Note: the PDK is modified. The flow below ran on IHP SG13G2 with a modified .lib file, in which the cells' delays, pin capacitances and power were randomly rescaled. The results are therefore not those of the original IHP SG13G2. The other PDK files (.lef, .gds, wire RC) are unchanged.

### config.mk
export PLATFORM = ihp-sg13g2
export DESIGN_NAME = nor_bus_multi_flat
export DESIGN_NICKNAME = d
export VERILOG_FILES = /design/src/rtl/nor_bus_multi_pkg.sv /design/src/rtl/nor_bus_multi_if.sv /design/src/rtl/nor_bus_multi_ry_sync.sv /design/src/rtl/nor_bus_multi.sv /design/src/flat_wrapper.sv
export SDC_FILE = /design/constraint.sdc
export NUM_CORES = 1
export LEC_CHECK = 0
export BUFFER_PORTS_ARGS = -buffer_cell sg13g2_buf_4
export CORE_ASPECT_RATIO = 0.6
export CORE_MARGIN = 25
export CORE_UTILIZATION = 55
export CTS_CLUSTER_SIZE = 7
export DETAILED_ROUTE_END_ITERATION = 16
export GPL_TIMING_DRIVEN = 1
export HOLD_SLACK_MARGIN = 0.02
export LIB_FILES = /design/modified/sg13g2_stdcell_typ_1p20V_25C.lib
export PLACE_DENSITY_LB_ADDON = 0.08
export REMOVE_ABC_BUFFERS = 1
export SYNTH_ARGS = -nofsm -noshare
export SYNTH_HDL_FRONTEND = slang
export SYNTH_SLANG_ARGS = --single-unit
### constraint.sdc
create_clock -name wb_clk_i -period 2.32 [get_ports wb_clk_i]
set_clock_uncertainty 0.1 [all_clocks]
set_input_delay 0.348 -clock wb_clk_i [delete_from_list [all_inputs] [get_ports wb_clk_i]]
set_output_delay 0.348 -clock wb_clk_i [all_outputs]
set_load 0.01 [all_outputs]
### src/rtl/nor_bus_multi_pkg.sv
// rtl/nor_bus_multi_pkg.sv - state encodings, default timing and chip-select width helper
package nor_bus_multi_pkg;

  localparam logic [2:0] S_IDLE   = 3'd0;
  localparam logic [2:0] S_CHK    = 3'd1;
  localparam logic [2:0] S_WAIT   = 3'd2;
  localparam logic [2:0] S_SETUP  = 3'd3;
  localparam logic [2:0] S_ACCESS = 3'd4;
  localparam logic [2:0] S_HOLD   = 3'd5;
  localparam logic [2:0] S_DONE   = 3'd6;

  localparam int DEF_TSETUP = 1;
  localparam int DEF_TRD    = 8;
  localparam int DEF_TWR    = 4;
  localparam int DEF_THOLD  = 1;
  localparam int DEF_RY_TMO = 50000;

  function automatic int cs_bits(input int n);
    return (n > 1) ? $clog2(n) : 1;
  endfunction

endpackage

### src/rtl/nor_bus_multi_if.sv
// rtl/nor_bus_multi_if.sv - pipelined Wishbone slave port bundle
interface nor_bus_multi_if #(
  parameter int CSBITS   = 1,
  parameter int ADDRBITS = 26,
  parameter int DATABITS = 16
);
  logic [CSBITS+ADDRBITS-1:0] wb_adr_i;
  logic [DATABITS-1:0]        wb_dat_i;
  logic                       wb_we_i;
  logic                       wb_stb_i;
  logic                       wb_cyc_i;
  logic                       wb_stall_o;
  logic                       wb_ack_o;
  logic                       wb_err_o;
  logic [DATABITS-1:0]        wb_dat_o;

  modport slave (
    input  wb_adr_i, wb_dat_i, wb_we_i, wb_stb_i, wb_cyc_i,
    output wb_stall_o, wb_ack_o, wb_err_o, wb_dat_o
  );

  modport master (
    output wb_adr_i, wb_dat_i, wb_we_i, wb_stb_i, wb_cyc_i,
    input  wb_stall_o, wb_ack_o, wb_err_o, wb_dat_o
  );
endinterface

### src/rtl/nor_bus_multi_ry_sync.sv
// rtl/nor_bus_multi_ry_sync.sv - NCHIPS-wide two-flop synchroniser for RY/BY#
module nor_ry_sync #(
  parameter int NCHIPS = 2
) (
  input  logic              clk,
  input  logic              rst,
  input  logic [NCHIPS-1:0] ry_i,
  output logic [NCHIPS-1:0] ry_sync_o
);
  logic [NCHIPS-1:0] meta_q, meta_d;
  logic [NCHIPS-1:0] sync_q, sync_d;

  always_comb begin
    meta_d = ry_i;
    sync_d = meta_q;
  end

  always_ff @(posedge clk) begin
    if (rst) begin
      meta_q <= '0;
      sync_q <= '0;
    end else begin
      meta_q <= meta_d;
      sync_q <= sync_d;
    end
  end

  assign ry_sync_o = sync_q;
endmodule

### src/rtl/nor_bus_multi.sv
// rtl/nor_bus_multi.sv - single-outstanding Wishbone slave timing NCHIPS NOR devices on a shared bus
module nor_bus_multi
  import nor_bus_multi_pkg::*;
#(
  parameter int ADDRBITS = 26,
  parameter int DATABITS = 16,
  parameter int NCHIPS   = 2,
  parameter int TSETUP   = DEF_TSETUP,
  parameter int TRD      = DEF_TRD,
  parameter int TWR      = DEF_TWR,
  parameter int THOLD    = DEF_THOLD,
  parameter int RY_TMO   = DEF_RY_TMO,
  parameter int CNTBITS  = 16
) (
  input  logic                wb_clk_i,
  input  logic                wb_rst_i,
  nor_bus_multi_if.slave      wb,
  input  logic [NCHIPS-1:0]   nor_ry_i,
  input  logic [DATABITS-1:0] nor_data_i,
  output logic [DATABITS-1:0] nor_data_o,
  output logic [ADDRBITS-1:0] nor_addr_o,
  output logic [NCHIPS-1:0]   nor_ce_o,
  output logic                nor_we_o,
  output logic                nor_oe_o,
  output logic                nor_data_oe
);
  localparam int CSBITS = cs_bits(NCHIPS);

  logic [2:0]          state_q, state_d;
  logic [CNTBITS-1:0]  cnt_q, cnt_d;
  logic [CSBITS-1:0]   cs_q, cs_d;
  logic [ADDRBITS-1:0] adr_q, adr_d;
  logic [DATABITS-1:0] dat_q, dat_d;
  logic                we_q, we_d;
  logic                abort_q, abort_d;
  logic                err_pend_q, err_pend_d;

  logic                stall_q, stall_d;
  logic                ack_q, ack_d;
  logic                err_q, err_d;
  logic [DATABITS-1:0] rdat_q, rdat_d;
  logic [NCHIPS-1:0]   ce_q, ce_d;
  logic                oe_q, oe_d;
  logic                nwe_q, nwe_d;
  logic [ADDRBITS-1:0] addr_q, addr_d;
  logic [DATABITS-1:0] bdat_q, bdat_d;
  logic                doe_q, doe_d;

  logic [NCHIPS-1:0]   ry_sync;
  logic [NCHIPS-1:0]   ce_sel;
  logic                ry_sel, accept, abort_now, phase_done, busy;
  logic [CNTBITS-1:0]  phase_last;

  nor_ry_sync #(.NCHIPS(NCHIPS)) u_ry_sync (
    .clk       (wb_clk_i),
    .rst       (wb_rst_i),
    .ry_i      (nor_ry_i),
    .ry_sync_o (ry_sync)
  );

  always_comb begin
    ce_sel     = ~(NCHIPS'(1) << cs_q);
    ry_sel     = |(ry_sync & ~ce_sel);
    accept     = (state_q == S_IDLE) && wb.wb_stb_i && wb.wb_cyc_i && !stall_q;
    abort_now  = abort_q || !wb.wb_cyc_i;
    phase_last = '0;
    case (state_q)
      S_SETUP:  phase_last = CNTBITS'(TSETUP - 1);
      S_ACCESS: phase_last = we_q ? CNTBITS'(TWR - 1) : CNTBITS'(TRD - 1);
      S_HOLD:   phase_last = CNTBITS'(THOLD - 1);
      default:  phase_last = '0;
    endcase
    phase_done = (cnt_q == phase_last);
  end

  // Reads may be cut short on cyc drop; a started write always finishes its WE pulse and hold.
  always_comb begin
    state_d    = state_q;
    cs_d       = cs_q;
    adr_d      = adr_q;
    dat_d      = dat_q;
    we_d       = we_q;
    err_pend_d = err_pend_q;
    abort_d    = (state_q == S_IDLE) ? 1'b0 : abort_now;
    case (state_q)
      S_IDLE: if (accept) begin
        state_d    = S_CHK;
        cs_d       = wb.wb_adr_i[ADDRBITS +: CSBITS];
        adr_d      = wb.wb_adr_i[ADDRBITS-1:0];
        dat_d      = wb.wb_dat_i;
        we_d       = wb.wb_we_i;
        err_pend_d = 1'b0;
      end
      S_CHK: begin
        if (abort_now) state_d = S_IDLE;
        else if (int'(cs_q) >= NCHIPS) begin
          state_d    = S_DONE;
          err_pend_d = 1'b1;
        end else state_d = S_WAIT;
      end
      S_WAIT: begin
        if (abort_now) state_d = S_IDLE;
        else if (ry_sel) state_d = S_SETUP;
        else if (cnt_q >= CNTBITS'(RY_TMO - 1)) begin
          state_d    = S_DONE;
          err_pend_d = 1'b1;
        end
      end
      S_SETUP: begin
        if (!we_q && abort_now) state_d = S_HOLD;
        else if (phase_done) state_d = S_ACCESS;
      end
      S_ACCESS: if ((!we_q && abort_now) || phase_done) state_d = S_HOLD;
      S_HOLD:   if (phase_done) state_d = abort_now ? S_IDLE : S_DONE;
      S_DONE:   state_d = S_IDLE;
      default:  state_d = S_IDLE;
    endcase
    if (state_d != state_q) cnt_d = '0;
    else if (cnt_q != '1)   cnt_d = cnt_q + CNTBITS'(1);
    else                    cnt_d = cnt_q;
  end

  // Bus/Wishbone outputs are registered from the current state, so they trail it by one cycle.
  always_comb begin
    busy    = (state_q == S_SETUP) || (state_q == S_ACCESS) || (state_q == S_HOLD);
    stall_d = (state_d != S_IDLE) || (state_q != S_IDLE);
    ack_d   = (state_q == S_DONE) && !err_pend_q;
    err_d   = (state_q == S_DONE) && err_pend_q;
    ce_d    = busy ? ce_sel : '1;
    oe_d    = !((state_q == S_ACCESS) && !we_q);
    nwe_d   = !((state_q == S_ACCESS) && we_q);
    addr_d  = busy ? adr_q : addr_q;
    bdat_d  = (busy && we_q) ? dat_q : bdat_q;
    doe_d   = busy && we_q;
    rdat_d  = (!oe_q && oe_d) ? nor_data_i : rdat_q;
  end

  always_ff @(posedge wb_clk_i) begin
    if (wb_rst_i) begin
      state_q    <= S_IDLE;
      cnt_q      <= '0;
      cs_q       <= '0;
      adr_q      <= '0;
      dat_q      <= '0;
      we_q       <= 1'b0;
      abort_q    <= 1'b0;
      err_pend_q <= 1'b0;
      stall_q    <= 1'b0;
      ack_q      <= 1'b0;
      err_q      <= 1'b0;
      rdat_q     <= '0;
      ce_q       <= '1;
      oe_q       <= 1'b1;
      nwe_q      <= 1'b1;
      addr_q     <= '0;
      bdat_q     <= '0;
      doe_q      <= 1'b0;
    end else begin
      state_q    <= state_d;
      cnt_q      <= cnt_d;
      cs_q       <= cs_d;
      adr_q      <= adr_d;
      dat_q      <= dat_d;
      we_q       <= we_d;
      abort_q    <= abort_d;
      err_pend_q <= err_pend_d;
      stall_q    <= stall_d;
      ack_q      <= ack_d;
      err_q      <= err_d;
      rdat_q     <= rdat_d;
      ce_q       <= ce_d;
      oe_q       <= oe_d;
      nwe_q      <= nwe_d;
      addr_q     <= addr_d;
      bdat_q     <= bdat_d;
      doe_q      <= doe_d;
    end
  end

  assign wb.wb_stall_o = stall_q;
  assign wb.wb_ack_o   = ack_q;
  assign wb.wb_err_o   = err_q;
  assign wb.wb_dat_o   = rdat_q;
  assign nor_ce_o      = ce_q;
  assign nor_oe_o      = oe_q;
  assign nor_we_o      = nwe_q;
  assign nor_addr_o    = addr_q;
  assign nor_data_o    = bdat_q;
  assign nor_data_oe   = doe_q;
endmodule

### src/flat_wrapper.sv
// flat-port wrapper written by rule: the top's interface ports become plain ports
module nor_bus_multi_flat import nor_bus_multi_pkg::*;
#(
  parameter int ADDRBITS = 26,
  parameter int DATABITS = 16,
  parameter int NCHIPS   = 2,
  parameter int TSETUP   = DEF_TSETUP,
  parameter int TRD      = DEF_TRD,
  parameter int TWR      = DEF_TWR,
  parameter int THOLD    = DEF_THOLD,
  parameter int RY_TMO   = DEF_RY_TMO,
  parameter int CNTBITS  = 16
)
  (wb_clk_i, wb_rst_i, nor_ry_i, nor_data_i, nor_data_o, nor_addr_o, nor_ce_o, nor_we_o, nor_oe_o, nor_data_oe, wb_wb_adr_i, wb_wb_dat_i, wb_wb_we_i, wb_wb_stb_i, wb_wb_cyc_i, wb_wb_stall_o, wb_wb_ack_o, wb_wb_err_o, wb_wb_dat_o);
  nor_bus_multi_if #(.CSBITS(1), .ADDRBITS(ADDRBITS), .DATABITS(DATABITS)) wb_i ();
  input  logic wb_clk_i;
  input  logic wb_rst_i;
  input  logic [NCHIPS-1:0] nor_ry_i;
  input  logic [DATABITS-1:0] nor_data_i;
  output logic [DATABITS-1:0] nor_data_o;
  output logic [ADDRBITS-1:0] nor_addr_o;
  output logic [NCHIPS-1:0] nor_ce_o;
  output logic nor_we_o;
  output logic nor_oe_o;
  output logic nor_data_oe;
  input wire logic [$bits(wb_i.wb_adr_i)-1:0] wb_wb_adr_i;
  input wire logic [$bits(wb_i.wb_dat_i)-1:0] wb_wb_dat_i;
  input wire logic [$bits(wb_i.wb_we_i)-1:0] wb_wb_we_i;
  input wire logic [$bits(wb_i.wb_stb_i)-1:0] wb_wb_stb_i;
  input wire logic [$bits(wb_i.wb_cyc_i)-1:0] wb_wb_cyc_i;
  output wire logic [$bits(wb_i.wb_stall_o)-1:0] wb_wb_stall_o;
  output wire logic [$bits(wb_i.wb_ack_o)-1:0] wb_wb_ack_o;
  output wire logic [$bits(wb_i.wb_err_o)-1:0] wb_wb_err_o;
  output wire logic [$bits(wb_i.wb_dat_o)-1:0] wb_wb_dat_o;
  assign wb_i.wb_adr_i = wb_wb_adr_i;
  assign wb_i.wb_dat_i = wb_wb_dat_i;
  assign wb_i.wb_we_i = wb_wb_we_i;
  assign wb_i.wb_stb_i = wb_wb_stb_i;
  assign wb_i.wb_cyc_i = wb_wb_cyc_i;
  assign wb_wb_stall_o = wb_i.wb_stall_o;
  assign wb_wb_ack_o = wb_i.wb_ack_o;
  assign wb_wb_err_o = wb_i.wb_err_o;
  assign wb_wb_dat_o = wb_i.wb_dat_o;
  nor_bus_multi #(.ADDRBITS(ADDRBITS), .DATABITS(DATABITS), .NCHIPS(NCHIPS), .TSETUP(TSETUP), .TRD(TRD), .TWR(TWR), .THOLD(THOLD), .RY_TMO(RY_TMO), .CNTBITS(CNTBITS)) u_core (.wb_clk_i(wb_clk_i), .wb_rst_i(wb_rst_i), .wb(wb_i), .nor_ry_i(nor_ry_i), .nor_data_i(nor_data_i), .nor_data_o(nor_data_o), .nor_addr_o(nor_addr_o), .nor_ce_o(nor_ce_o), .nor_we_o(nor_we_o), .nor_oe_o(nor_oe_o), .nor_data_oe(nor_data_oe));
endmodule
### ihp-sg13g2_excerpts/config.mk
# Excerpt of ihp-sg13g2/config.mk
# A value set with ?= is a default, which the design's own settings replace.
export DONT_USE_CELLS += \
sg13g2_lgcp_1 \
sg13g2_sighold \
sg13g2_slgcp_1 \
sg13g2_dfrbp_2
export IO_PLACER_V ?= Metal2
export IO_PLACER_H ?= Metal3
export MIN_ROUTING_LAYER    ?= Metal2
export MAX_ROUTING_LAYER    ?= Metal5
### ihp-sg13g2_excerpts/tech.lef
# Excerpt of ihp-sg13g2/lef/sg13g2_tech.lef
LAYER Metal2
  TYPE ROUTING ;
  DIRECTION VERTICAL ;
  PITCH 0.48 ;
  WIDTH 0.20 ;
END Metal2
LAYER Metal3
  TYPE ROUTING ;
  DIRECTION HORIZONTAL ;
  PITCH 0.42 ;
  WIDTH 0.20 ;
END Metal3
LAYER Metal4
  TYPE ROUTING ;
  DIRECTION VERTICAL ;
  PITCH 0.48 ;
  WIDTH 0.20 ;
END Metal4
LAYER Metal5
  TYPE ROUTING ;
  DIRECTION HORIZONTAL ;
  PITCH 0.42 ;
  WIDTH 0.20 ;
END Metal5
# Excerpt of ihp-sg13g2/lef/sg13g2_stdcell.lef
SITE CoreSite
  CLASS CORE ;
  SIZE 0.48 BY 3.78 ;
END CoreSite
### ihp-sg13g2_excerpts/setRC.tcl
# Excerpt of ihp-sg13g2/setRC.tcl
# Resistance in kohm and capacitance in pF, per um of wire. Final timing uses extracted values instead.
set_layer_rc -layer Metal2 -resistance 2.53519E-03 -capacitance 1.69121E-04
set_layer_rc -layer Metal3 -resistance 1.54329E-03 -capacitance 1.82832E-04
set_layer_rc -layer Metal4 -resistance 6.31424E-04 -capacitance 1.66454E-04
set_layer_rc -layer Metal5 -resistance 6.84051E-04 -capacitance 8.57431E-05
set_wire_rc -signal -resistance 2.07259E-03 -capacitance 1.73072E-04
set_wire_rc -clock -resistance 2.48603E-03 -capacitance 1.44812E-04
### ihp-sg13g2_excerpts/modified/cells.lib
/* modified .lib (not the original values) */
/* Excerpt of the modified library that the flow read. Cells: for some kinds of gate, the type with
   the most total area after synthesis of the first run. It also covers part of the worst setup path
   after layout of the first run. Delay tables are given for some arcs of that path, cut to the rows
   and columns near its slews and loads. Further tables are examples, with their first few index
   points only. Other cells, attributes and tables are omitted. */
/* /design/modified/sg13g2_stdcell_typ_1p20V_25C.lib (modified) */
library (sg13g2_stdcell_typ_1p20V_25C) {
  delay_model : table_lookup;
  capacitive_load_unit (1,pf);
  leakage_power_unit : "1pW";
  time_unit : "1ns";
  voltage_unit : "1V";
  nom_voltage : 1.2;
  power_lut_template (POWER_7x7ds1) {
    variable_1 : input_transition_time;
    variable_2 : total_output_net_capacitance;
  }
  lu_table_template (TIMING_DELAY_7x7ds1) {
    variable_1 : input_net_transition;
    variable_2 : total_output_net_capacitance;
  }
  power_lut_template (passive_POWER_7x1ds1) {
    variable_1 : input_transition_time;
  }
  cell (sg13g2_a21oi_1) {
    area : 9.072;
    cell_leakage_power : 109.898;
    pin (Y) {
      direction : "output";
      function : "!((A1*A2)+B1)";
      timing () {
        related_pin : "A2";
        timing_sense : negative_unate;
        timing_type : combinational;
        cell_rise (TIMING_DELAY_7x7ds1) {
          index_1 ("0.174, 0.3294");
          index_2 ("0.001, 0.0234");
          values ( \
            "0.151205, 0.373689", \
            "0.184764, 0.447801" \
          );
        }
      }
      internal_power () {
        related_pin : "B1";
        rise_power (POWER_7x7ds1) {
          index_1 ("0.0186, 0.0966");
          index_2 ("0.001, 0.0234, 0.039");
          values ( \
            "0.00244731, 0.00293559, 0.00289055", \
            "0.00238244, 0.00266401, 0.00271643" \
          );
        }
      }
    }
    pin (A1) {
      direction : "input";
      capacitance : 0.00262211;
    }
    pin (A2) {
      direction : "input";
      capacitance : 0.00265306;
    }
    pin (B1) {
      direction : "input";
      capacitance : 0.00250411;
    }
  }
  cell (sg13g2_and2_1) {
    area : 9.072;
    cell_leakage_power : 101.831;
    pin (X) {
      direction : "output";
      function : "(A*B)";
    }
    pin (A) {
      direction : "input";
      capacitance : 0.00193235;
    }
    pin (B) {
      direction : "input";
      capacitance : 0.00192745;
    }
  }
  cell (sg13g2_and4_1) {
    area : 14.5152;
    pin (X) {
      direction : "output";
      function : "(A*B*C*D)";
      timing () {
        related_pin : "D";
        timing_sense : positive_unate;
        timing_type : combinational;
        cell_rise (TIMING_DELAY_7x7ds1) {
          index_1 ("0.0966, 0.174, 0.3294");
          index_2 ("0.001, 0.0234, 0.039");
          values ( \
            "0.264838, 0.39634, 0.468072", \
            "0.297272, 0.430427, 0.502141", \
            "0.347137, 0.484575, 0.557549" \
          );
        }
      }
    }
    pin (A) {
      direction : "input";
      capacitance : 0.00180103;
    }
    pin (B) {
      direction : "input";
      capacitance : 0.0018968;
    }
    pin (C) {
      direction : "input";
      capacitance : 0.0018933;
    }
    pin (D) {
      direction : "input";
      capacitance : 0.00189935;
    }
  }
  cell (sg13g2_buf_1) {
    area : 7.2576;
    cell_leakage_power : 89.3568;
    pin (X) {
      direction : "output";
      function : "A";
      timing () {
        related_pin : "A";
        timing_sense : positive_unate;
        timing_type : combinational;
        cell_rise (TIMING_DELAY_7x7ds1) {
          index_1 ("0.0186, 0.0966");
          index_2 ("0.0234, 0.039");
          values ( \
            "0.185657, 0.255815", \
            "0.240257, 0.310529" \
          );
        }
      }
    }
    pin (A) {
      direction : "input";
      capacitance : 0.00199178;
    }
  }
  cell (sg13g2_dfrbpq_1) {
    area : 48.9888;
    cell_leakage_power : 265.468;
    pin (Q) {
      direction : "output";
      function : "IQ";
      timing () {
        related_pin : "CLK";
        timing_sense : non_unate;
        timing_type : rising_edge;
        cell_rise (TIMING_DELAY_7x7ds1) {
          index_1 ("0.0186, 0.0966");
          index_2 ("0.001, 0.0234");
          values ( \
            "0.264167, 0.37443", \
            "0.327662, 0.438896" \
          );
        }
      }
    }
    pin (CLK) {
      direction : "input";
      capacitance : 0.00199417;
      internal_power () {
        rise_power (passive_POWER_7x1ds1) {
          index_1 ("0.0186, 0.0966");
          values ( \
            "0.013919, 0.0134322" \
          );
        }
      }
    }
    pin (D) {
      direction : "input";
      capacitance : 0.00102213;
    }
    pin (RESET_B) {
      direction : "input";
      capacitance : 0.0036624;
    }
    ff (IQ,IQN) {
      clear : "RESET_B'";
      clocked_on : "CLK";
      next_state : "D";
    }
  }
  cell (sg13g2_inv_1) {
    area : 5.4432;
    cell_leakage_power : 63.0032;
    pin (Y) {
      direction : "output";
      function : "!(A)";
      timing () {
        related_pin : "A";
        timing_sense : negative_unate;
        timing_type : combinational;
        cell_rise (TIMING_DELAY_7x7ds1) {
          index_1 ("0.0186, 0.0966");
          index_2 ("0.001, 0.0234");
          values ( \
            "0.0337261, 0.139231", \
            "0.0653268, 0.208902" \
          );
        }
      }
    }
    pin (A) {
      direction : "input";
      capacitance : 0.00223661;
    }
  }
  cell (sg13g2_mux2_1) {
    area : 18.144;
    cell_leakage_power : 157.657;
    pin (X) {
      direction : "output";
      function : "(!S*A0)+(S*A1)";
      timing () {
        related_pin : "A0";
        timing_sense : positive_unate;
        timing_type : combinational;
        cell_rise (TIMING_DELAY_7x7ds1) {
          index_1 ("0.0186, 0.0966, 0.174");
          index_2 ("0.001, 0.0234");
          values ( \
            "0.125975, 0.238582", \
            "0.182603, 0.295741", \
            "0.221138, 0.3357" \
          );
        }
      }
    }
    pin (A0) {
      direction : "input";
      capacitance : 0.00228005;
    }
    pin (A1) {
      direction : "input";
      capacitance : 0.00236538;
    }
    pin (S) {
      direction : "input";
      capacitance : 0.00414125;
    }
  }
  cell (sg13g2_nand2_1) {
    area : 7.2576;
    cell_leakage_power : 50.3723;
    pin (Y) {
      direction : "output";
      function : "!(A*B)";
      timing () {
        related_pin : "A";
        timing_sense : negative_unate;
        timing_type : combinational;
        cell_fall (TIMING_DELAY_7x7ds1) {
          index_1 ("0.174, 0.3294");
          index_2 ("0.001, 0.0234");
          values ( \
            "0.0861622, 0.263569", \
            "0.109168, 0.336873" \
          );
        }
      }
      internal_power () {
        related_pin : "B";
        rise_power (POWER_7x7ds1) {
          index_1 ("0.0186, 0.0966, 0.174");
          index_2 ("0.001, 0.0234, 0.039");
          values ( \
            "0.00235932, 0.00253777, 0.00250792", \
            "0.00217481, 0.00237313, 0.00237941", \
            "0.00231552, 0.00229854, 0.00234342" \
          );
        }
      }
    }
    pin (A) {
      direction : "input";
      capacitance : 0.00265506;
    }
    pin (B) {
      direction : "input";
      capacitance : 0.00273987;
    }
  }
  cell (sg13g2_nor2_1) {
    area : 7.2576;
    cell_leakage_power : 67.168;
    pin (Y) {
      direction : "output";
      function : "!(A+B)";
    }
    pin (A) {
      direction : "input";
      capacitance : 0.00215888;
    }
    pin (B) {
      direction : "input";
      capacitance : 0.00207253;
    }
  }
  cell (sg13g2_nor2_2) {
    area : 10.8864;
    pin (Y) {
      direction : "output";
      function : "!(A+B)";
      timing () {
        related_pin : "B";
        timing_sense : negative_unate;
        timing_type : combinational;
        cell_rise (TIMING_DELAY_7x7ds1) {
          index_1 ("0.174, 0.3294, 0.6408");
          index_2 ("0.001, 0.0234");
          values ( \
            "0.113106, 0.294136", \
            "0.139762, 0.373095", \
            "0.17476, 0.485066" \
          );
        }
      }
    }
    pin (A) {
      direction : "input";
      capacitance : 0.00412036;
    }
    pin (B) {
      direction : "input";
      capacitance : 0.00397907;
    }
  }
  cell (sg13g2_o21ai_1) {
    area : 9.072;
    cell_leakage_power : 75.984;
    pin (Y) {
      direction : "output";
      function : "!((A1+A2)*B1)";
      timing () {
        related_pin : "A1";
        timing_sense : negative_unate;
        timing_type : combinational;
        cell_rise (TIMING_DELAY_7x7ds1) {
          index_1 ("0.0186, 0.0966, 0.174");
          index_2 ("0.001, 0.0234");
          values ( \
            "0.0888992, 0.297424", \
            "0.126813, 0.340523", \
            "0.151466, 0.377407" \
          );
        }
      }
    }
    pin (A1) {
      direction : "input";
      capacitance : 0.00337155;
    }
    pin (A2) {
      direction : "input";
      capacitance : 0.0033406;
    }
    pin (B1) {
      direction : "input";
      capacitance : 0.00320963;
    }
  }
  cell (sg13g2_or2_1) {
    area : 9.072;
    cell_leakage_power : 102.257;
    pin (X) {
      direction : "output";
      function : "(A+B)";
      timing () {
        related_pin : "A";
        timing_sense : positive_unate;
        timing_type : combinational;
        cell_rise (TIMING_DELAY_7x7ds1) {
          index_1 ("0.0186, 0.0966, 0.174");
          index_2 ("0.001, 0.0234");
          values ( \
            "0.077786, 0.168831", \
            "0.129072, 0.220839", \
            "0.162146, 0.255112" \
          );
        }
      }
    }
    pin (A) {
      direction : "input";
      capacitance : 0.00266625;
    }
    pin (B) {
      direction : "input";
      capacitance : 0.00248089;
    }
  }
  cell (sg13g2_tiehi) {
    area : 7.2576;
    cell_leakage_power : 36.001;
    pin (L_HI) {
      direction : "output";
      function : "1";
    }
  }
  cell (sg13g2_xor2_1) {
    area : 14.5152;
    cell_leakage_power : 168.183;
    pin (X) {
      direction : "output";
      function : "(A^B)";
      timing () {
        related_pin : "A";
        timing_sense : non_unate;
        timing_type : combinational;
        cell_rise (TIMING_DELAY_7x7ds1) {
          index_1 ("0.0186, 0.0966");
          index_2 ("0.001, 0.0234, 0.039");
          values ( \
            "0.0892638, 0.289814, 0.42717", \
            "0.132756, 0.340126, 0.477929" \
          );
        }
      }
    }
    pin (A) {
      direction : "input";
      capacitance : 0.00574527;
    }
    pin (B) {
      direction : "input";
      capacitance : 0.00513561;
    }
  }
}
# results with the modified .lib
After elaboration in Yosys (flattened, before gate mapping)
Cells that the tools add are included.
Widths: inputs -> output; s select.
{"block": "word_totals", "input_bits": 66, "reg_bits": 135, "out_inout_bits": 66, "elab_cells": 90}
{"block": "op_classes", "n_reduce_logical": 32, "n_eq_ne": 13, "bitwise": 4, "shift": 1, "n_addsub": 1, "n_mux": 18, "order_cmp": 1}
{"cell": "$mux 3", "count": 10}
{"cell": "$pmux 3 s6", "count": 1}
{"cell": "$add 16x1->16 const B", "count": 1}
{"cell": "$eq 16x16->1", "count": 1}
{"cell": "$ge 16x16->1 const B", "count": 1}
{"cell": "$mux 16", "count": 1}
{"cell": "$ne 16x16->1 const B", "count": 1}
{"cell": "$logic_and 1x1->1", "count": 10}
{"cell": "$eq 3x3->1 const B", "count": 3}
{"cell": "$reduce_or 2->1", "count": 4}
{"cell": "$logic_not 1->1", "count": 7}
{"cell": "$eq 3x2->1 const B", "count": 2}
{"cell": "$reduce_bool 3->1", "count": 2}
{"cell": "$logic_or 1x1->1", "count": 5}
{"cell": "$reduce_and 5->1", "count": 1}
{"cell": "$mux 1", "count": 4}
{"cell": "$ne 2x1->1 const B", "count": 2}
{"cell": "$ne 2x2->1 const B", "count": 2}
{"cell": "$not 2->2", "count": 2}
{"cell": "$eq 3x1->1 const B", "count": 1}
{"cell": "$logic_not 3->1", "count": 1}
{"cell": "$ne 3x3->1", "count": 1}
{"cell": "$and 2x2->2", "count": 1}
{"cell": "$mux 2", "count": 1}
{"cell": "5 further kinds", "count": 5}

Longest topological paths before layout
Gate-level depths: netlist of the first run.
{"block": "depth", "ltp_word": 10, "ltp_mapped": 10, "ltp_nobuf": 5}

Cells and area by module
From an unflattened synthesis of the first run, not the netlist that was laid out.
{"block": "hier_totals", "cells_unflattened": 672, "area_unflattened_um2": 11236.5}
{"module": "nor_bus_multi", "instances": 1, "seq_area_each_um2": 6417.5, "cells_per_inst": 663, "area_per_inst_um2": 10997.0}
{"module": "nor_ry_sync", "instances": 1, "seq_area_each_um2": 196.0, "cells_per_inst": 9, "area_per_inst_um2": 239.5}

Least setup slack after synthesis of the first run
No wires, ideal clock.
{"block": "synth_timing", "path_type": "reg-to-reg", "from": "register u_core.cnt_q[2]", "to": "register u_core.cnt_q[5]", "period_less_slack_ps": 1965, "path_slack_ps": 355, "t_arrival_ps": 1662, "setup_ps": 203, "required_time_ps": 2017, "path_buffers": 4, "path_stages_with_launch": 10, "cell_sequence": "dfrbpq_1 -> buf_8 -> nand4_1 -> buf_2 -> a221oi_1 -> nand2b_1 -> a221oi_1 -> buf_4 -> buf_8 -> and2_1"}
{"block": "synth_via", "elab_chain_cells": 7, "word_cells_on_any_way": 15, "classes_between": "1 x add/sub; 1 x order compare; 3 x eq/ne; 8 x mux; 2 x reduce/logical"}
{"item": "start, declared", "line_no": "nor_bus_multi.sv:30", "rtl": "logic [CNTBITS-1:0] cnt_q, cnt_d;"}
{"item": "start signal, assigned", "line_no": "nor_bus_multi.sv:160", "rtl": "cnt_q <= cnt_d;"}
{"item": "$ge 16x16->1", "line_no": "nor_bus_multi.sv:104", "rtl": "else if (cnt_q >= CNTBITS'(RY_TMO - 1)) begin"}
{"item": "$mux 3", "line_no": "nor_bus_multi.sv:104"}
{"item": "$mux 3", "line_no": "nor_bus_multi.sv:103", "rtl": "else if (ry_sel) state_d = S_SETUP;"}
{"item": "$mux 3", "line_no": "nor_bus_multi.sv:102", "rtl": "if (abort_now) state_d = S_IDLE;"}
{"item": "$pmux 3 s6", "line_no": "nor_bus_multi.sv:85", "rtl": "case (state_q)"}
{"item": "$ne 3x3->1", "line_no": "nor_bus_multi.sv:118", "rtl": "if (state_d != state_q) cnt_d = '0;"}
{"item": "$reduce_or 2->1 (no line)"}
Several ways; a longest one is shown, not always the timed one.
A chain may end at the register's enable or synchronous reset.

Final worst setup path of the first run
{"block": "layout_timing", "from": "register u_core.cnt_q[12]", "to": "register u_core.cnt_q[2]"}
The elaborated chain is that of the path after synthesis.

The excerpt's cells in the synthesized netlist of the first run
{"cell_type": "dfrbpq_1", "count": 135, "total_area_um2": 6613.5}
{"cell_type": "nand2_1", "count": 218, "total_area_um2": 1582.2}
{"cell_type": "a21oi_1", "count": 114, "total_area_um2": 1034.2}
{"cell_type": "buf_1", "count": 22, "total_area_um2": 159.7}
{"cell_type": "and2_1", "count": 16, "total_area_um2": 145.2}
{"cell_type": "nor2_1", "count": 19, "total_area_um2": 137.9}
{"cell_type": "and4_1", "count": 6, "total_area_um2": 87.1}
{"cell_type": "o21ai_1", "count": 9, "total_area_um2": 81.6}
{"cell_type": "or2_1", "count": 5, "total_area_um2": 45.4}
{"cell_type": "inv_1", "count": 8, "total_area_um2": 43.5}
{"cell_type": "mux2_1", "count": 2, "total_area_um2": 36.3}
{"cell_type": "xor2_1", "count": 2, "total_area_um2": 29.0}
{"cell_type": "tiehi", "count": 1, "total_area_um2": 7.3}
{"cell_type": "types not in the excerpt (20)", "count": 90, "total_area_um2": 1030.5}
{"cell_type": "total", "count": 647, "total_area_um2": 11033.3}

Cell delays on the worst setup path of the routed design of the first run
With extracted wires. A load is pins plus wire; the timer also models wire resistance, so a delay can differ from the table's value at that load.
{"block": "layout_launch", "path_type": "reg-to-reg", "launch_clock_arrival_ns": 0.6053}
{"cell_type": "dfrbpq_1", "pins": "CLK -> Q", "edge_in_out": "rise -> rise", "wire_delay_in_ns": 0.0000, "input_transition_ns": 0.0379, "fanout": 2, "load_pF": 0.0096, "arc_delay_ns": 0.3224, "out_arrival_ns": 0.9277}
{"cell_type": "buf_1", "pins": "A -> X", "edge_in_out": "rise -> rise", "wire_delay_in_ns": 0.0001, "input_transition_ns": 0.0822, "fanout": 6, "load_pF": 0.0248, "arc_delay_ns": 0.2363, "out_arrival_ns": 1.1640}
{"cell_type": "nand4_1", "pins": "D -> Y", "edge_in_out": "rise -> fall", "wire_delay_in_ns": 0.0002, "input_transition_ns": 0.1727, "fanout": 4, "load_pF": 0.0226, "arc_delay_ns": 0.4010, "out_arrival_ns": 1.5652}
{"cell_type": "nor2_2", "pins": "B -> Y", "edge_in_out": "fall -> rise", "wire_delay_in_ns": 0.0004, "input_transition_ns": 0.3707, "fanout": 4, "load_pF": 0.0187, "arc_delay_ns": 0.3370, "out_arrival_ns": 1.9026}
{"cell_type": "nand2_1", "pins": "A -> Y", "edge_in_out": "rise -> fall", "wire_delay_in_ns": 0.0001, "input_transition_ns": 0.2862, "fanout": 3, "load_pF": 0.0163, "arc_delay_ns": 0.2482, "out_arrival_ns": 2.1510}
{"cell_type": "a21oi_1", "pins": "A2 -> Y", "edge_in_out": "fall -> rise", "wire_delay_in_ns": 0.0002, "input_transition_ns": 0.2010, "fanout": 1, "load_pF": 0.0037, "arc_delay_ns": 0.1847, "out_arrival_ns": 2.3359}
{"cell_type": "and4_1", "pins": "D -> X", "edge_in_out": "rise -> rise", "wire_delay_in_ns": 0.0000, "input_transition_ns": 0.1132, "fanout": 1, "load_pF": 0.0025, "arc_delay_ns": 0.2807, "out_arrival_ns": 2.6166}
{"block": "layout_path_end", "t_arrival_ns": 2.6166, "required_time_ns": 2.6154, "path_slack_ns": -0.0013}

# results with the modified .lib
==> results.sh, run 1 <==
export IMPL_worstSetupEndpointType="flip-flop"
export IMPL_wirelength_routed_um=27600
export IMPL_tritoncts_num_sinks=135
export IMPL_min_period_ns=2.32
export IMPL_data_required_critical_path_ns=2.62
export IMPL_grt_pass1_vias=5904
export IMPL_drt_iter0_markers=334
export IMPL_grt_overflow_total=0
export IMPL_fin_crit_sh=1.00
export IMPL_drt_pre_antenna_iters=5
export IMPL_netlist_top_cells_area="dfrbpq_1, nand2_1, a21oi_1"
export IMPL_max_vdd_ir_drop_mv=5.95
export IMPL_report_final_slew_viol_count=0
export IMPL_final_routed_wire_length_divided_by_cell_count_um=25.7
export IMPL_syn_to_layout_area_delta_pct=52.9
export IMPL_placementRows=28
export IMPL_avgViaCountPerCell=5.34
export IMPL_worstMarginPinSlew_ns=0.420
export IMPL_ys_seq_elements=135
export IMPL_crit_start="u_core.cnt_q[12]"
export IMPL_drcViolationCount=0
export IMPL_top_cell_type_s_share_of_synthesized_area=0.599
export IMPL_syn_cell_area_um2=11000
export IMPL_dr_total_vias=5746
export IMPL_ant_nets=0
export IMPL_number_of_antenna_violations_at_the_first_check_in_global_routing=0
export IMPL_post_route_cells_drive_above_1_share=0.218
export IMPL_r2r_start="u_core.cnt_q[12]"
export IMPL_gp_congestion=0.551
export IMPL_clk_pin_slew_ns=0.04
export IMPL_grt_start_max_net_pins=17
export IMPL_finalSetupViolations=1
export IMPL_tritoncts="built"
export IMPL_critical_path_startpoint_type="flip-flop"
export IMPL_fmax_mhz=431
export IMPL_worstSetupPathType="flip-flop to flip-flop"
export IMPL_num_antenna_cells=0
export IMPL_p_leak_nw=224
export IMPL_endpoint_of_the_lowest_slack_register_to_register_path="u_core.cnt_q[2]"
export IMPL_multi_input_comb_area_um2=3950
export IMPL_synth_lib_cells_used_distinct=33
export IMPL_io_pins=132
export IMPL_overall_die_area_um2=37200
export IMPL_syn_avg_cell_area_um2=17.1
export IMPL_filler_cell_count=595
export IMPL_fin_tns_setup_ns=-0.00127
export IMPL_synth_top_cell_by_area="dfrbpq_1"
export IMPL_metal4_wirelength_um=919
export IMPL_holdCritPathClass="input pin to flip-flop"
export IMPL_netlist_instances=647
export IMPL_globalRouteTotalUtil=0.0963
export IMPL_drv_max_cap_violation_count=0
export IMPL_finish_cell_count_without_fillers=1076
export IMPL_ys_warn_count=1
export IMPL_layout_nets=1137
export IMPL_synthFlopType="dfrbpq_1"
export IMPL_ff2ff_path_depth=6
export IMPL_run_status="complete, but fails checks"
export IMPL_violations_in_the_final_reports="fanout limit, setup timing"
export IMPL_dp_cells=938
export IMPL_postPlaceCellArea_um2=14000
export IMPL_cts_inserted_buffers=49
export IMPL_yosysSeqAreaShare=0.599
export IMPL_critical_path_max_fanout=6
export IMPL_coreArea_um2=19300
export IMPL_sequential_cell_area_um2=6630
export IMPL_ctsHtreeMaxLevel=5
export IMPL_cellPowerDensity_nw_per_um2=474
export IMPL_r2r_slack_ns=-0.001
export IMPL_fanout_violations=1
export IMPL_initial_core_util=0.572
export IMPL_final_cell_area_um2=16900
export IMPL_die_width_um=233
export IMPL_finalHoldViolCount=0
export IMPL_grt_first_pass_wirelength_um=41700
export IMPL_worst_skew_pair_late_latency_ns=0.61
export IMPL_worst_slew_margin_rel=0.832
export IMPL_arrival_ns=2.62
export IMPL_chipHeight_um=160
export IMPL_portBuffers=131
export IMPL_route_metal3_wl_um=11400
export IMPL_cts_max_path_buffers=3
export IMPL_dpl_hpwl_um=19200
export IMPL_setup_slack_after_layout_ns=-0.00127
export IMPL_well_tap_count=0
export IMPL_clock_root_cell="buf_8"
export IMPL_cp_endpoint="u_core.cnt_q[2]"
export IMPL_metal2_length_um=15300
==> critical path, cell delays in order (launching register included) <==
cell and delay, ns:
dfrbpq_1 0.32, buf_1 0.24, nand4_1 0.40, nor2_2 0.34
nand2_1 0.25, a21oi_1 0.18, and4_1 0.28
==> routing by layer <==
layer,GRT usage,share of wire,vias to the layer above
Metal5,0,0,-
Metal4,0,0.033,0
Metal2,0.250,0.55,2637
Metal1,-,-,2966
Metal3,0.146,0.41,143
==> cells in the mapped netlist, types with 6 or more instances <==
cell,n
nor2b_1,7
inv_1,8
buf_4,6
a21oi_1,114
nor3_1,10
and4_1,6
nand2_1,218
nor2_1,19
o21ai_1,9
dfrbpq_1,135
buf_2,15
nand4_1,10
and2_1,16
nand2b_1,7
buf_1,22
==> registers in the layout (all words and copies together) (netlist names), 3 cells and up <==
register,cells
u_core.adr_q,26
u_core.cnt_q,16
u_core.dat_q,16
u_core.nor_addr_o,26
u_core.nor_data_o,16
u_core.state_q,3
u_core.wb.wb_dat_o,16
==> layout by cell type, fill, tap and decap left out, types with 2 or more instances in the layout <==
cell type      count
nand4_1           10
nor4_2             2
nand3b_1           4
a221oi_1           2
and3_1             3
nand2_1          218
mux2_1             2
o21ai_1            9
a22oi_1            2
buf_8             36
dlygate4sd3_1     64
nor4_1             3
inv_1              7
dfrbpq_1         124
tiehi            135
xor2_1             2
buf_1             76
buf_2             19
nor2b_2            3
or2_1              5
nand3_1            5
dfrbpq_2          11
nor3_1             5
nor3_2             7
buf_16            16
nand2b_1           6
and2_1            16
and4_1             6
nor2b_1            6
nor2_2             5
buf_4            132
nor2_1            14
a21oi_1          114
==> worst min-delay path by stage <==
stage                                    start                            end  slack (ns)  cells past startpoint
floorplan           u_core.u_ry_sync.meta_q[0]  u_core.u_ry_sync.ry_sync_o[0]        0.32                      1
global placement    u_core.u_ry_sync.meta_q[0]  u_core.u_ry_sync.ry_sync_o[0]        0.34                      1
detailed placement  u_core.u_ry_sync.meta_q[1]  u_core.u_ry_sync.ry_sync_o[1]        0.35                      1
CTS                                wb_wb_cyc_i                u_core.cnt_q[0]        0.28                      5
global route                       wb_wb_cyc_i                u_core.cnt_q[0]        0.31                      5
finish                             wb_wb_cyc_i                u_core.cnt_q[0]        0.30                      5
==> report_power, final <==
group	switching [mW]	internal (mW)	total, mW
clock	0.734	2.86	3.59
combinational	0.136	0.224	0.360
sequential	0.0195	4.03	4.05
total	0.889	7.11	8.00
==> cell families after synthesis <==
kind of cell	after synthesis	share of synthesized area
compound gates	129	0.108
simple gates	321	0.235
mux	2	0.00329
other cells	1	0.000658
buf+inv	56	0.0493
flops	135	0.599
xor+xnor	3	0.00395
==> stage by stage <==
| stage | total power [mW] | utilization | setup WS [ns] | hold slack, ns |
|---|---|---|---|---|
| 6_report | 8.00 | 0.874 | -0.00127 | 0.303 |
| 5_1_grt | 8.16 | 0.874 | -0.188 | 0.312 |
| 4_1_cts | 7.98 | 0.860 | 0.00941 | 0.275 |
| 3_5_place_dp | 4.33 | 0.724 | 0.00618 | 0.348 |
| 3_3_place_gp | 4.32 | 0.724 | 0.117 | 0.338 |
| 2_1_floorplan | 4.18 | - | -1.22 | 0.324 |
==> final cells by class <==
class	instances	share of cell area
multi-input combinational	455	0.234
tie	135	0.0581
clock buffer	56	0.0922
sequential	135	0.393
inverter	8	0.00269
timing repair buffer	287	0.220
==> repair_timing <==
item                       in CTS  in global routing
hold endpoints to repair       65                  0
gates resized for setup         2                 38
setup endpoints to repair       4                 80
setup buffers                   1                 17
hold buffers                   64                  0
pin swaps                       0                 15
gates cloned                    0                  0
Power figures use the tool's default switching activity.
==> inputs of run 2 (changes only) <==
--- a/config.mk
+++ b/config.mk
@@ -5,7 +5,7 @@
 export SDC_FILE = /design/constraint.sdc
 export NUM_CORES = 1
 export LEC_CHECK = 0
-export BUFFER_PORTS_ARGS = -buffer_cell sg13g2_buf_4
+export BUFFER_PORTS_ARGS = -buffer_cell sg13g2_buf_2
 export CORE_ASPECT_RATIO = 0.6
 export CORE_MARGIN = 25
 export CORE_UTILIZATION = 55
# results with the modified .lib
==> results.sh, run 2 (synthesis gave the netlist of run 1 again) <==
export IMPL_fin_total_pwr_mw=7.94
export IMPL_fmax_mhz=458
export IMPL_fin_crit_sh=0.942
export IMPL_drt_pre_antenna_iters=4
export IMPL_tritoncts="built"
export IMPL_drt_iter0_markers=321
export IMPL_grt_start_max_net_pins=17
export IMPL_placementRows=28
export IMPL_worst_skew_pair_late_latency_ns=0.61
export IMPL_final_routed_wire_length_divided_by_cell_count_um=23.6
export IMPL_die_width_um=233
export IMPL_dpl_worst_slack_ns=0.0619
export IMPL_coreArea_um2=19300
export IMPL_final_cell_area_um2=16100
export IMPL_finalHoldViolCount=0
export IMPL_internal_power_mw=7.07
export IMPL_grt_overflow_total=0
export IMPL_critical_path_startpoint_type="flip-flop"
export IMPL_p_seq_frac=0.509
export IMPL_tritoncts_num_sinks=135
export IMPL_commonest_cells_after_routing_fill_and_taps_aside="nand2_1, buf_2, tiehi"
export IMPL_cp_endpoint="u_core.adr_q[24]"
export IMPL_layout_nets=1128
export IMPL_r2r_slack_ns=0.14
export IMPL_well_tap_count=0
export IMPL_combPwrFrac=0.039
export IMPL_setup_slack_after_layout_ns=0.135
export IMPL_data_required_critical_path_ns=2.59
export IMPL_run_status="complete, but fails checks"
export IMPL_min_period_ns=2.18
export IMPL_critical_path_max_fanout=8
export IMPL_crit_start="u_core.state_q[0]"
export IMPL_switching_share=0.110
export IMPL_cellPowerDensity_nw_per_um2=495
export IMPL_number_of_antenna_violations_at_the_first_check_in_global_routing=0
export IMPL_portBuffers=131
export IMPL_share_clk_of_total_power=0.451
export IMPL_worst_slew_margin_rel=0.791
export IMPL_globalRouteTotalUtil=0.0895
export IMPL_postPlaceCellArea_um2=13300
export IMPL_max_vdd_ir_drop_mv=10.1
export IMPL_clock_root_cell="buf_8"
export IMPL_overall_die_area_um2=37200
export IMPL_grt_first_pass_wirelength_um=39100
export IMPL_r2r_start="u_core.state_q[0]"
export IMPL_ant_nets=0
export IMPL_ff2ff_path_depth=6
export IMPL_cts_inserted_buffers=49
export IMPL_drv_max_cap_violation_count=0
export IMPL_holdCritPathClass="input pin to flip-flop"
export IMPL_endpoint_of_the_lowest_slack_register_to_register_path="u_core.adr_q[24]"
export IMPL_arrival_ns=2.45
export IMPL_initial_core_util=0.572
export IMPL_syn_to_layout_area_delta_pct=45.5
export IMPL_finalSetupViolations=0
export IMPL_fanout_violations=1
export IMPL_leading_cell_type_in_the_layout_fill_and_taps_excluded="nand2_1"
export IMPL_worstSetupPathType="flip-flop to flip-flop"
export IMPL_worstSetupEndpointType="flip-flop"
export IMPL_worstMarginPinSlew_ns=0.523
export IMPL_p_leak_nw=232
export IMPL_cts_max_path_buffers=3
export IMPL_violations_in_the_final_reports="fanout limit"
export IMPL_io_pins=132
export IMPL_wirelength_routed_um=25200
export IMPL_fin_tns_setup_ns=0
export IMPL_avgViaCountPerCell=5.29
export IMPL_drcViolationCount=0
export IMPL_clk_pin_slew_ns=0.04
export IMPL_post_route_cells_drive_above_1_share=0.204
export IMPL_grt_pass1_vias=5919
export IMPL_dpl_hpwl_um=18500
export IMPL_chipHeight_um=160
export IMPL_num_antenna_cells=0
export IMPL_report_final_slew_viol_count=0
export IMPL_ctsHtreeMaxLevel=5
export IMPL_dr_total_vias=5645
export IMPL_net_switching_power_mw=0.874
export IMPL_gp_congestion=0.556
run 2: cell count changes in the layout (fill, tap and decap cells not counted), sizes merged:
cell	change
buf	-8
dlygate4sd3	-1
run 2: critical path, cell delays in order (launching register included):
cell	delay, ns
dfrbpq_2	0.37
or2_1	0.27
nor3_2	0.31
buf_1	0.31
buf_1	0.31
nand2_1	0.15
a21oi_1	0.13
run 2: worst min-delay path by stage:
stage	start	to	depth (start not counted)	slack, ns
3_5_place_dp	u_core.u_ry_sync.meta_q[1]	u_core.u_ry_sync.ry_sync_o[1]	1	0.37
5_1_grt	wb_wb_stb_i	u_core.wb.wb_stall_o	3	0.07
4_1_cts	wb_wb_stb_i	u_core.wb.wb_stall_o	3	0.02
6_report	wb_wb_stb_i	u_core.wb.wb_stall_o	3	0.08
2_1_floorplan	u_core.u_ry_sync.meta_q[0]	u_core.u_ry_sync.ry_sync_o[0]	1	0.32
3_3_place_gp	u_core.u_ry_sync.meta_q[0]	u_core.u_ry_sync.ry_sync_o[0]	1	0.35
run 2: cell type report:
type                    count  area [µm²]
flip-flops and latches    135        6620
tie cells                 135         980
inverters                   8        45.4
repair buffers            278        2920
fillers                   696        3250
multi-input cells         455        3930
clock buffers              56        1550
run 2: routing by layer:
layer   part of all wire  vias up  GRT usage  wire [µm]
Metal5           0.00032        -          0          8
Metal4             0.033        2   0.000816        824
Metal3              0.44      143      0.142      11100
Metal2              0.53     2549      0.224      13300
Metal1                 -     2951          -          -
run 2: repair_timing:
item / 4_1_cts / 5_1_grt
setup buffers: 0 / 7
hold endpoints to repair: 63 / 0
hold buffers: 63 / 0
setup endpoints to repair: 0 / 86
resized for setup: 0 / 23
run 2: power by group through the flow:
stage | clock network [mW] | registers, mW | logic [mW]
2_1_floorplan | 0 | 4.09 | 0.0941
3_5_place_dp | 0 | 4.09 | 0.211
5_1_grt | 3.72 | 4.04 | 0.341
3_3_place_gp | 0 | 4.09 | 0.206
4_1_cts | 3.60 | 4.04 | 0.298
6_report | 3.58 | 4.04 | 0.312
run 2: per-stage QoR:
step           std cells   util  hold WS (ns)
3_5_place_dp         941  0.689         0.365
6_report            1067  0.831        0.0829
4_1_cts             1060  0.823        0.0219
3_3_place_gp         941  0.689         0.348
2_1_floorplan        733      -         0.324
5_1_grt             1067  0.831        0.0669
==> inputs of run 3 (changes only) <==
--- a/config.mk
+++ b/config.mk
@@ -16,6 +16,7 @@
 export LIB_FILES = /design/modified/sg13g2_stdcell_typ_1p20V_25C.lib
 export PLACE_DENSITY_LB_ADDON = 0.08
 export REMOVE_ABC_BUFFERS = 1
+export SETUP_SLACK_MARGIN = 0.2
 export SYNTH_ARGS = -nofsm -noshare
 export SYNTH_HDL_FRONTEND = slang
 export SYNTH_SLANG_ARGS = --single-unit
# results with the modified .lib
==> results.sh, run 3 (synthesis gave the netlist of run 1 again) <==
export IMPL_worst_slew_margin_rel=0.769
export IMPL_report_final_slew_viol_count=0
export IMPL_avgViaCountPerCell=5.41
export IMPL_drt_pre_antenna_iters=5
export IMPL_holdCritPathClass="input pin to flip-flop"
export IMPL_finalHoldViolCount=0
export IMPL_data_required_critical_path_ns=2.58
export IMPL_leading_cell_type_in_the_layout_fill_and_taps_excluded="nand2_1"
export IMPL_fin_hold_ws_ns=0.176
export IMPL_placementRows=28
export IMPL_r2r_slack_ns=0.03
export IMPL_grt_start_max_net_pins=17
export IMPL_worstMarginPinSlew_ns=0.579
export IMPL_die_width_um=233
export IMPL_tritoncts="built"
export IMPL_syn_to_layout_area_delta_pct=48.8
export IMPL_fmax_mhz=436
export IMPL_wirelength_routed_um=27200
export IMPL_dp_cells=941
export IMPL_fin_util=0.851
export IMPL_critical_path_max_fanout=8
export IMPL_drcViolationCount=0
export IMPL_initial_core_util=0.572
export IMPL_dpl_hpwl_um=18500
export IMPL_drv_max_cap_violation_count=0
export IMPL_finalSetupViolations=0
export IMPL_well_tap_count=0
export IMPL_globalRouteTotalUtil=0.0903
export IMPL_final_routed_wire_length_divided_by_cell_count_um=25.0
export IMPL_num_antenna_cells=0
export IMPL_overall_die_area_um2=37200
export IMPL_ctsHtreeMaxLevel=5
export IMPL_metal4_wirelength_um=1520
export IMPL_violations_in_the_final_reports="fanout limit"
export IMPL_grt_setup_unrepaired="yes"
export IMPL_max_vdd_ir_drop_mv=7.18
export IMPL_coreArea_um2=19300
export IMPL_route_metal3_wl_um=11400
export IMPL_grt_first_pass_wirelength_um=39400
export IMPL_p_leak_nw=227
export IMPL_finish_cell_count_without_fillers=1089
export IMPL_io_pins=132
export IMPL_ant_nets=0
export IMPL_worst_skew_pair_late_latency_ns=0.61
export IMPL_arrival_ns=2.56
export IMPL_cts_inserted_buffers=49
export IMPL_min_period_ns=2.29
export IMPL_chipHeight_um=160
export IMPL_layout_nets=1150
export IMPL_run_status="complete, but fails checks"
export IMPL_clk_pin_slew_ns=0.04
export IMPL_grt_pass1_vias=5972
export IMPL_worstSetupPathType="flip-flop to flip-flop"
export IMPL_post_route_cells_drive_above_1_share=0.242
export IMPL_gp_congestion=0.556
export IMPL_drt_iter0_markers=388
export IMPL_portBuffers=131
export IMPL_critical_path_startpoint_type="flip-flop"
export IMPL_dr_total_vias=5893
export IMPL_cellPowerDensity_nw_per_um2=486
export IMPL_cts_max_path_buffers=3
export IMPL_clock_root_cell="buf_8"
export IMPL_tritoncts_num_sinks=135
export IMPL_fin_crit_sh=0.988
export IMPL_fanout_violations=1
export IMPL_metal2_length_um=14300
export IMPL_grt_overflow_total=0
export IMPL_number_of_antenna_violations_at_the_first_check_in_global_routing=0
export IMPL_commonest_cells_after_routing_fill_and_taps_aside="nand2_1, buf_2, tiehi"
export IMPL_worstSetupEndpointType="flip-flop"
## run 3: changes by cell type in the layout (fill, tap and decap cells not counted), sizes merged
cell	before	now
buf	271	293
## run 3: repair_timing
action,in CTS,in global routing
setup endpoints to repair,71,88
hold buffers,63,0
pin swaps,11,34
setup buffers,4,25
endpoints found under the hold margin,63,0
gates resized for setup,17,62
## run 3: where the power goes
part / internal (mW) / switching (mW) / total, mW
clock: 2.86 / 0.744 / 3.60
combinational: 0.197 / 0.136 / 0.332
sequential: 4.03 / 0.0187 / 4.05
## run 3: metrics by stage
step / total power, mW / setup slack [ns] / cell area [µm²] / TNS [ns]
floorplan: 4.18 / -1.22 / 11500 / -59.46
finish: 7.98 / 0.0268 / 16400 / 0
global placement: 4.29 / 0.0864 / 13300 / 0
CTS: 7.95 / 0.201 / 16000 / 0
detailed placement: 4.30 / 0.0619 / 13300 / 0
global route: 8.14 / -0.105 / 16400 / -0.243
## run 3: path summary, 6_finish.rpt
check                                   from                             to  depth (start not counted)
hold / removal                   wb_wb_stb_i           u_core.wb.wb_stall_o                          4
hold reg to reg   u_core.u_ry_sync.meta_q[0]  u_core.u_ry_sync.ry_sync_o[0]                          1
setup / recovery           u_core.state_q[1]          u_core.wb.wb_dat_o[4]                          9
setup reg to reg           u_core.state_q[1]          u_core.wb.wb_dat_o[4]                          9
## run 3: final cells by class
type / count / area, µm²
flip-flops and latches: 135 / 6640
repair buffers: 300 / 3170
inverters: 8 / 45.4
tie cells: 135 / 980
multi-input cells: 455 / 4030
fillers: 640 / 2880
clock buffers: 56 / 1550
## run 3: routing by layer
metal	vias to the layer above	share of wire	track usage
Metal5	-	0.00055	0
Metal4	4	0.056	0.000933
Metal3	233	0.42	0.143
Metal2	2650	0.53	0.227
Metal1	3006	-	-
## run 3: worst max-delay path, cell delays in order, from the launching register on
cell	delay, ns
dfrbpq_2	0.37
nand2b_2	0.21
buf_1	0.16
buf_1	0.13
nor3_2	0.25
nor2_2	0.28
buf_1	0.20
buf_1	0.15
nand2_1	0.08
a21oi_1	0.11
